**config.mk**
```make
export PLATFORM = asap7
export DESIGN_NAME = spi_arb_flat
export DESIGN_NICKNAME = d
export VERILOG_FILES = /design/src/rtl/spi_arb_if.sv /design/src/rtl/spi_arb.sv /design/src/flat_wrapper.sv
export SDC_FILE = /design/constraint.sdc
export NUM_CORES = 1
export LEC_CHECK = 0
export BUFFER_PORTS_ARGS = -buffer_cell BUFx2_ASAP7_75t_R
export CORE_ASPECT_RATIO = 1.4
export CORE_MARGIN = 1
export CORE_UTILIZATION = 38
export CORNER = TC
export CTS_CLUSTER_DIAMETER = 25
export DETAILED_ROUTE_END_ITERATION = 10
export GPL_ROUTABILITY_DRIVEN = 0
export GPL_TIMING_DRIVEN = 0
export SLEW_MARGIN = 40
export SYNTH_ARGS = -nofsm -noshare
export SYNTH_HDL_FRONTEND = slang
export SYNTH_SLANG_ARGS = --single-unit
```
**constraint.sdc**
```tcl
# times in ps, capacitances in fF
create_clock -name clk -period 380 [get_ports clk]
set_input_delay 19 -clock clk [delete_from_list [all_inputs] [get_ports clk]]
set_output_delay 19 -clock clk [all_outputs]
set_load 0.5 [all_outputs]
```
**src/rtl/spi_arb_if.sv**
```systemverilog
// Link between the arbiter and the shared SPI_mstr16: launch handshake,
// read-back data, the master's slave select and the muxed MISO.
interface spi_arb_if;
    logic        m_wrt;
    logic [15:0] m_cmd;
    logic        m_done;
    logic [15:0] m_rd_data;
    logic        m_SS_n;
    logic        m_MISO;

    // Arbiter side: launches transactions and feeds MISO to the master.
    modport master (
        output m_wrt, m_cmd, m_MISO,
        input  m_done, m_rd_data, m_SS_n
    );

    // SPI master side.
    modport slave (
        input  m_wrt, m_cmd, m_MISO,
        output m_done, m_rd_data, m_SS_n
    );
endinterface

```
**src/rtl/spi_arb.sv**
```systemverilog
// Two-requester arbiter sharing one SPI_mstr16 between the inertial sensor
// (requester 0) and the A2D (requester 1). Each requester owns a single
// pending slot; ties alternate, and a transaction that never completes is
// aborted after TO_CYC cycles with an err pulse.
module spi_arb #(
    parameter int unsigned TO_CYC = 2047
) (
    input  logic        clk,
    input  logic        rst,
    input  logic        wrt0,
    input  logic [15:0] cmd0,
    input  logic        wrt1,
    input  logic [15:0] cmd1,
    output logic        done0,
    output logic        done1,
    output logic        err0,
    output logic        err1,
    output logic [15:0] rd_data0,
    output logic [15:0] rd_data1,
    spi_arb_if.master   bus,
    output logic        SS0_n,
    output logic        SS1_n,
    input  logic        MISO0,
    input  logic        MISO1
);

    typedef enum logic [1:0] {
        IDLE,
        LAUNCH,
        BUSY
    } state_t;

    // Last counter value of a transaction that is still allowed to finish.
    localparam logic [11:0] TO_LAST = 12'(TO_CYC - 1);

    state_t      state;
    logic [1:0]  pend;
    logic [15:0] cmd_q0;
    logic [15:0] cmd_q1;
    logic        last_gnt;
    logic        sel;
    logic [11:0] cnt;
    logic        gnt;

    // Pick the requester to serve from IDLE: the lone pending one, or on a tie
    // the one that was not served last.
    always_comb begin
        gnt = 1'b0;
        if (pend == 2'b11)
            gnt = ~last_gnt;
        else
            gnt = pend[1];
    end

    // Request slots, arbitration FSM, timeout counter and all registered outputs.
    always_ff @(posedge clk or posedge rst) begin
        if (rst) begin
            state     <= IDLE;
            pend      <= '0;
            cmd_q0    <= '0;
            cmd_q1    <= '0;
            last_gnt  <= 1'b1;
            sel       <= 1'b0;
            cnt       <= '0;
            bus.m_wrt <= 1'b0;
            bus.m_cmd <= '0;
            done0     <= 1'b0;
            done1     <= 1'b0;
            err0      <= 1'b0;
            err1      <= 1'b0;
            rd_data0  <= '0;
            rd_data1  <= '0;
        end else begin
            bus.m_wrt <= 1'b0;
            done0     <= 1'b0;
            done1     <= 1'b0;
            err0      <= 1'b0;
            err1      <= 1'b0;

            // A full slot ignores further pulses, so the latched command is never overwritten.
            if (wrt0 && !pend[0]) begin
                pend[0] <= 1'b1;
                cmd_q0  <= cmd0;
            end
            if (wrt1 && !pend[1]) begin
                pend[1] <= 1'b1;
                cmd_q1  <= cmd1;
            end

            case (state)
                IDLE: begin
                    if (pend != 2'b00) begin
                        sel       <= gnt;
                        last_gnt  <= gnt;
                        bus.m_wrt <= 1'b1;
                        bus.m_cmd <= gnt ? cmd_q1 : cmd_q0;
                        cnt       <= '0;
                        state     <= LAUNCH;
                    end
                end
                LAUNCH: begin
                    // The slot is still full here, so this clear cannot race a new capture.
                    pend[sel] <= 1'b0;
                    cnt       <= cnt + 12'd1;
                    state     <= BUSY;
                end
                BUSY: begin
                    cnt <= cnt + 12'd1;
                    if (bus.m_done) begin
                        if (sel) begin
                            rd_data1 <= bus.m_rd_data;
                            done1    <= 1'b1;
                        end else begin
                            rd_data0 <= bus.m_rd_data;
                            done0    <= 1'b1;
                        end
                        state <= IDLE;
                    end else if (cnt == TO_LAST) begin
                        if (sel)
                            err1 <= 1'b1;
                        else
                            err0 <= 1'b1;
                        state <= IDLE;
                    end
                end
                default: state <= IDLE;
            endcase
        end
    end

    // Route the master's slave select and the device's MISO only while a
    // transaction owns the bus; otherwise both devices stay deselected.
    always_comb begin
        SS0_n      = 1'b1;
        SS1_n      = 1'b1;
        bus.m_MISO = 1'b0;
        if (state != IDLE) begin
            if (sel) begin
                SS1_n      = bus.m_SS_n;
                bus.m_MISO = MISO1;
            end else begin
                SS0_n      = bus.m_SS_n;
                bus.m_MISO = MISO0;
            end
        end
    end

endmodule
```
**src/flat_wrapper.sv**
```systemverilog
// flat-port wrapper written by rule: the top's interface ports become plain ports
module spi_arb_flat 
#(
    parameter int unsigned TO_CYC = 2047
)
  (clk, rst, wrt0, cmd0, wrt1, cmd1, done0, done1, err0, err1, rd_data0, rd_data1, SS0_n, SS1_n, MISO0, MISO1, bus_m_wrt, bus_m_cmd, bus_m_MISO, bus_m_done, bus_m_rd_data, bus_m_SS_n);
  spi_arb_if bus_i ();
  input  logic clk;
  input  logic rst;
  input  logic wrt0;
  input  logic [15:0] cmd0;
  input  logic wrt1;
  input  logic [15:0] cmd1;
  output logic done0;
  output logic done1;
  output logic err0;
  output logic err1;
  output logic [15:0] rd_data0;
  output logic [15:0] rd_data1;
  output logic SS0_n;
  output logic SS1_n;
  input  logic MISO0;
  input  logic MISO1;
  output wire logic [$bits(bus_i.m_wrt)-1:0] bus_m_wrt;
  output wire logic [$bits(bus_i.m_cmd)-1:0] bus_m_cmd;
  output wire logic [$bits(bus_i.m_MISO)-1:0] bus_m_MISO;
  input wire logic [$bits(bus_i.m_done)-1:0] bus_m_done;
  input wire logic [$bits(bus_i.m_rd_data)-1:0] bus_m_rd_data;
  input wire logic [$bits(bus_i.m_SS_n)-1:0] bus_m_SS_n;
  assign bus_m_wrt = bus_i.m_wrt;
  assign bus_m_cmd = bus_i.m_cmd;
  assign bus_m_MISO = bus_i.m_MISO;
  assign bus_i.m_done = bus_m_done;
  assign bus_i.m_rd_data = bus_m_rd_data;
  assign bus_i.m_SS_n = bus_m_SS_n;
  spi_arb #(.TO_CYC(TO_CYC)) u_core (.clk(clk), .rst(rst), .wrt0(wrt0), .cmd0(cmd0), .wrt1(wrt1), .cmd1(cmd1), .done0(done0), .done1(done1), .err0(err0), .err1(err1), .rd_data0(rd_data0), .rd_data1(rd_data1), .bus(bus_i), .SS0_n(SS0_n), .SS1_n(SS1_n), .MISO0(MISO0), .MISO1(MISO1));
endmodule
```
==> results.ini, run 1 <==
[run_status]
status=finished clean

[global_routing]
grt_max_degree=47
gr-total-overflow=0
grt_pass1_wl_um=2420
grt_pass1_vias=5135
grtUsageTotal_pct=7.55

[floorplanning]
die_w_um=13.5
num_io_pins=112
dieHeight_um=18.0
die-area_um2=243
core-area_um2=182
start_util_pct=38.4
rows=59

[sta]
slew_headroom_pct=72.6
fin_setup_tns_ps=0
period_minus_slack_ps=285
fin_crit_sh_pct=75.0
final-hold-violation-count=0
tightest_slew_ps=87.7
slew_violations=0
rsz0062_at_grt=no
setup_viol=0
clock_skew_ps=5.72
worst_slack_ps=94.9
fmax_mhz=3510

[pwr]
vdd_drop_max_v=0.00350
pwr-share-comb_pct=47.1
power_frac_clock_pct=12.2
p_sw_mw=0.514
powerDensity_mw_per_mm2=14900
power_frac_seq_pct=40.7
totalPowerFinal_mw=1.47
p_int_mw=0.953
p_leak_nw=67.9
p_sw_share_pct=35.0

[drt]
route.antenna.remaining_nets=0
vias=5249
post_drt_wl_per_cell_um=1.61
drtIter0Drc=84
drc_errors=0
drt-total-wl_um=1490
viasPerCell=5.66
dr.pass1.iters=2

[critical_path]
crit_path_max_incr_delay_ps=84
worstPathCellList=INVx1, OR4x2, INVx4, BUFx3, OA21x2
worstPathMaxFanout=10
start_kind=flip-flop
criticalPathCategory=reg2reg
cp_slowest_cell=DFFASRHQNx1
critPathBufInv=3
crit_arrival_ps=336
crit_family=buffers and inverters
cp.required_ps=431
critPathCaptureType=flip-flop

[job]
maxCapViolCount=0

[layout]
synthToLayoutAreaGrowth_pct=41.3
diodes=0
fillers=937
nNetsFinal=860
drive_gt1_share_pct=52.3

[synthesis]
ys_ff_latch=103
ys_types=36
netlist_instances=447
synth_top_area_cell=DFFASRHQNx1
yosysTopAreaCellShare_pct=56.0
ys_warn_count=1
syn_area_um2=69.8
syn_avg_cell_area_um2=0.156
synth-seq-area-share_pct=56.0
yosys-top-cells-area=DFFASRHQNx1 56%, OA21x2 12%, NAND2x1 4.5%

[clock_network]
cts_tree=built
numCtsBuffers=9
clk_latency_ps=68
clkTransAtPathRegs_ps=33
numClockSinks=103
root_buffer=BUFx4
htreeDepth=3
cts_resized=0
clockBufferDepth=2

[placed_design]
dpl.hpwl_um=1060
dp_slack_ps=104
place.port_buffers=111

[hold_path]
hold_path.class=in2reg

==> power by group through the flow <==
stage	clock, mW	combinational [mW]	sequential (mW)
after floorplan	0	0.487	0.598
after global placement	0	0.638	0.609
after detailed placement	0	0.647	0.609
after CTS	0.182	0.692	0.597
after global routing	0.191	0.733	0.604
final	0.179	0.691	0.597
==> registers in the layout (all words and copies together), names as in the netlist <==
| register | cells |
|---|---|
| u_core.pend | 2 |
| u_core.err0 | 1 |
| u_core.last_gnt | 1 |
| u_core.done0 | 1 |
| u_core.err1 | 1 |
| u_core.cmd_q0 | 16 |
| u_core.rd_data1 | 16 |
| u_core.done1 | 1 |
| u_core.state | 2 |
| u_core.bus.m_wrt | 1 |
| u_core.sel | 1 |
| u_core.bus.m_cmd | 16 |
| u_core.cnt | 12 |
| u_core.cmd_q1 | 16 |
| u_core.rd_data0 | 16 |
==> worst min-delay path: cells and delay by family <==
| family | cells | cell delay [ps] |
|---|---|---|
| AOI/OAI and AO/OA | 1 | 22 |
| buffers and inverters | 3 | 49 |
==> what timing repair did <==
action	4_1_cts	5_1_grt
endpoints found under the hold margin	172	31
setup buffers	0	0
hold buffers	105	26
==> logic make-up (layout without fill, tap and decap cells) <==
family | after synthesis | in the layout | synth area share, %
flops | 103 | 103 | 56.0
other cells | 1 | 103 | 0.0627
compound gates | 132 | 132 | 21.0
buf+inv | 95 | 355 | 7.19
xor+xnor | 3 | 3 | 0.690
simple gates | 113 | 113 | 15.1
==> metal layers <==
| layer | GRT usage, % | wire, µm |
|---|---|---|
| M5 | 2.03 | 43 |
| M4 | 2.44 | 111 |
| M7 | 0 | 0 |
| M6 | 0 | 0 |
| M2 | 15.7 | 543 |
| M3 | 16.6 | 790 |
==> Yosys cell counts <==
cell type	n
XNOR2x2	1
TIEHIx1	1
NOR3x1	3
NOR2x2	1
BUFx4f	1
OR3x1	11
AO32x1	3
DFFASRHQNx1	103
BUFx2	12
OA22x2	1
BUFx3	7
OA211x2	3
OR5x1	1
AND2x2	6
NAND2x1	36
OA21x2	82
AND3x1	4
OR2x2	35
NOR2x1	4
OR4x1	2
OA31x2	1
INVx3	1
NAND2x2	1
OR4x2	2
AND5x1	3
INVx1	71
OAI21x1	3
OR5x2	2
XOR2x2	2
INVx2	1
INVx4	2
AOI211x1	16
AND4x1	1
AOI22x1	1
AO21x1	22
AND3x2	1
==> area by class of cell <==
type,count,area [µm²],area share [%]
tie cells,103,4.51,4.57
clock inverters,7,1.41,1.43
multi-input cells,248,25.7,26.0
clock buffers,9,0.919,0.932
repair buffers,244,18.5,18.8
inverters,75,3.47,3.52
plain buffers,20,1.60,1.63
flip-flops and latches,103,39.0,39.6
well taps,118,3.44,3.49
==> path summary, 6_finish.rpt <==
check / start / endpoint / slack (ps) / depth (start not counted)
max: u_core.sel / u_core.rd_data0[9] / 95 / 5
min: cmd0[8] / u_core.cmd_q0[8] / 2 / 4
max reg2reg: u_core.sel / u_core.rd_data0[9] / 95 / 5
min reg2reg: u_core.bus.m_cmd[15] / u_core.bus.m_cmd[15] / 68 / 2
max in group asynchronous: rst / u_core.last_gnt / 328 / 5
min in group asynchronous: rst / u_core.rd_data0[6] / 7 / 5
==> cell usage in the layout, fill, tap and decap left out, types with 2 or more instances in the layout <==
master / netlist / layout
BUFx2: 12 / 254
DFFASRHQNx1: 103 / 103
TIEHIx1: 1 / 103
OA21x2: 82 / 82
INVx1: 71 / 70
NAND2x1: 36 / 36
OR2x2: 35 / 35
AO21x1: 22 / 22
AOI211x1: 16 / 16
OR3x1: 11 / 11
BUFx4: 0 / 9
BUFx3: 7 / 7
AND2x2: 6 / 6
NOR2x1: 4 / 4
AND3x1: 4 / 4
INVx4: 2 / 3
NOR3x1: 3 / 3
AND5x1: 3 / 3
AO32x1: 3 / 3
OAI21x1: 3 / 3
OA211x2: 3 / 3
INVx3: 1 / 2
OR4x2: 2 / 2
OR4x1: 2 / 2
XOR2x2: 2 / 2
OR5x2: 2 / 2
INVx6: 0 / 2
CKINVDCx6p67: 0 / 2
BUFx24: 0 / 2
==> metrics by stage <==
stage / hold slack, ps / area (µm²) / instances / utilization [%]
6_report: 2.07 / 98.6 / 927 / 54.3
5_1_grt: 0.193 / 98.6 / 927 / 54.3
2_1_floorplan: 23.0 / 74.3 / 549 / -
4_1_cts: 0.193 / 96.7 / 901 / 53.3
3_3_place_gp: 45.5 / 85.8 / 778 / 47.3
3_5_place_dp: 30.5 / 86.7 / 780 / 47.8
No activity file was read; power rests on OpenSTA's default activity.
==> run 2, diff against run 1 <==
==> constraint.sdc (replaced) <==
# times in ps, capacitances in fF
create_clock -name clk -period 230 [get_ports clk]
set_input_delay 11.5 -clock clk [delete_from_list [all_inputs] [get_ports clk]]
set_output_delay 11.5 -clock clk [all_outputs]
set_load 0.5 [all_outputs]
==> run 2 against run 1 <==
Net effect:
- the run now ends with negative setup slack unresolved
- register-to-register slack lost 130 ps
- clock power grew 68%
- flip-flop and latch count is the same
- critical path type unchanged
- maximum frequency grew 9.5%
- non-clock buffer count grew 42
- critical path depth is the same
- worst hold slack gained 1.9 ps
- power grew 74%
- core utilization grew 2.8 points
- count of clock-buffer cells in the layout grew 1
- setup slack lost 130 ps
==> results.ini, run 2 (synthesis results as in run 1) <==
[clock_network]
clockBufferDepth=2  ; unchanged
numCtsBuffers=9  ; unchanged
numClockSinks=103  ; unchanged
clk_latency_ps=68  ; about the same
clkTransAtPathRegs_ps=32  ; -2 ps
cts_tree=built
root_buffer=BUFx4
htreeDepth=3  ; unchanged

[placed_design]
place.port_buffers=111  ; unchanged
dpl.hpwl_um=1080  ; +2.1%
dp_slack_ps=-49.9  ; -154 ps

[critical_path]
reg2reg_to=u_core.cnt[5]
worstPathCellList=BUFx3, AND4x2, OR4x1, XOR2x2, AND2x2
crit_path_max_incr_delay_ps=78  ; -6 ps
critPathCaptureType=flip-flop
criticalPathCategory=reg2reg
cp.required_ps=283  ; -147 ps
worstPathMaxFanout=5  ; -5
cp_slowest_cell=DFFASRHQNx1
r2r_start=u_core.state[1]
crit_arrival_ps=314  ; -22 ps
r2r_cells=5  ; unchanged
reg2reg_setup_slack_ps=-30  ; -125 ps
start_kind=flip-flop

[sta]
fin_crit_sh_pct=113  ; +38 points
slew_headroom_pct=70.7  ; -1.9 points
tightest_slew_ps=93.6  ; +5.95 ps
final-hold-violation-count=0  ; unchanged
setup_viol=40  ; +40
fmax_mhz=3840  ; +9.5%
period_minus_slack_ps=260  ; -24.7 ps
slew_violations=0  ; unchanged
worst_slack_ps=-30.3  ; -125 ps
rsz0062_at_grt=yes
clock_skew_ps=5.46  ; -0.256 ps

[global_routing]
grtUsageTotal_pct=8.23  ; +0.68 points
grt_pass1_wl_um=2580  ; +6.6%
grt_pass1_vias=5495  ; +7.0%
gr-total-overflow=0  ; unchanged
grt_max_degree=46  ; -2.1%

[hold_path]
min_to=u_core.cmd_q0[14]
min_from=wrt0
hold_depth=5  ; +1
hold_path.class=in2reg

[drt]
drtIter0Drc=99  ; +18%
drc_errors=0  ; unchanged
post_drt_wl_per_cell_um=1.66  ; +3.7%
drt-total-wl_um=1620  ; +8.6%
dr.pass1.iters=3  ; +1
vias=5495  ; +4.7%
viasPerCell=5.66  ; about the same
route.antenna.remaining_nets=0  ; unchanged

[pwr]
totalPowerFinal_mw=2.55  ; +74%
powerDensity_mw_per_mm2=24600  ; +66%
vdd_drop_max_v=0.00598  ; +71%
p_leak_nw=77.6  ; +14%

[floorplanning]
start_util_pct=38.4  ; unchanged
rows=59  ; unchanged
core-area_um2=182  ; unchanged
num_io_pins=112  ; unchanged
die-area_um2=243  ; unchanged
die_w_um=13.5  ; unchanged
dieHeight_um=18.0  ; unchanged

[layout]
synthToLayoutAreaGrowth_pct=48.6
final_common_cell=BUFx2
ff_latch_area_um2=39.0  ; unchanged
fin_util_pct=57.1  ; +2.8 points
drive_gt1_share_pct=55.8  ; +3.5 points
layout.cells.most_common_list=252 x BUFx2, 103 x DFFASRHQNx1, 103 x TIEHIx1
nNetsFinal=904  ; +5.1%
diodes=0  ; unchanged
fillers=934  ; -0.32%
multi_input_area_um2=26.3  ; +2.3%

[run_status]
status=finished with violations
violations=negative setup slack

[job]
maxCapViolCount=0  ; unchanged

-- run 2: cell count changes in the layout (fill, tap and decap cells not counted), sizes merged --
cell	delta
BUF	+43
CKINVDC	-2
INV	+2
NAND2	+1
-- run 2: how the worst max path moves through the flow --
stage	from	end	slack, ps	cells after the start
6_report	u_core.state[1]	u_core.cnt[5]	-30	5
3_5_place_dp	u_core.sel	u_core.rd_data0[10]	-50	5
2_1_floorplan	u_core.cnt[2]	u_core.err1	-18	4
4_1_cts	u_core.sel	bus_m_MISO	-24	5
5_1_grt	u_core.state[1]	u_core.cnt[5]	-34	5
3_3_place_gp	rst	u_core.last_gnt	-51	2
-- run 2: final cells by class --
class,count,area share [%]
multi-input cells,249,25.3
inverters,75,3.43
well taps,118,3.32
repair buffers,286,21.5
clock inverters,6,0.802
clock buffers,10,1.08
plain buffers,20,2.43
tie cells,103,4.35
flip-flops and latches,103,37.7
repair inverters,1,0.0703
-- run 2: where the power goes --
group          internal, mW  switching (mW)
sequential            0.859           0.120
combinational         0.707           0.569
clock                 0.106           0.194
total                  1.67           0.883
-- run 2: critical path: cells and delay by family (launching register included) --
kind / cells / cell delay [ps]
AND/OR/NAND/NOR: 3 / 95
flip-flops: 1 / 78
XOR/XNOR: 1 / 39
buffers and inverters: 1 / 31
-- run 2: what timing repair did --
action / CTS / global route
endpoints found under the setup margin: 78 / 85
setup buffers: 26 / 4
gates cloned: 2 / 3
gates resized for setup: 28 / 35
pin swaps: 13 / 15
hold buffers: 139 / 1
hold endpoints to repair: 127 / 2
-- run 2: through the flow --
step	instances	setup TNS (ps)	hold WS [ps]	area, µm²
after global placement	778	-1079	38.0	85.9
after global routing	971	-711	0.529	104
final	971	-377	4.00	104
after CTS	963	-281	1.25	102
after floorplan	549	-146	15.5	74.4
after detailed placement	780	-1146	25.6	86.7
-- run 2: metal layers --
metal	part of all wire (%)	wire length (µm)	up-vias	track usage [%]
M6	0	0	0	0
M7	0	0	-	0
M4	7.9	128	54	2.33
M5	2.7	44	0	2.52
M2	36	583	3008	17.1
M1	-	-	2154	-
M3	53	860	279	18.1
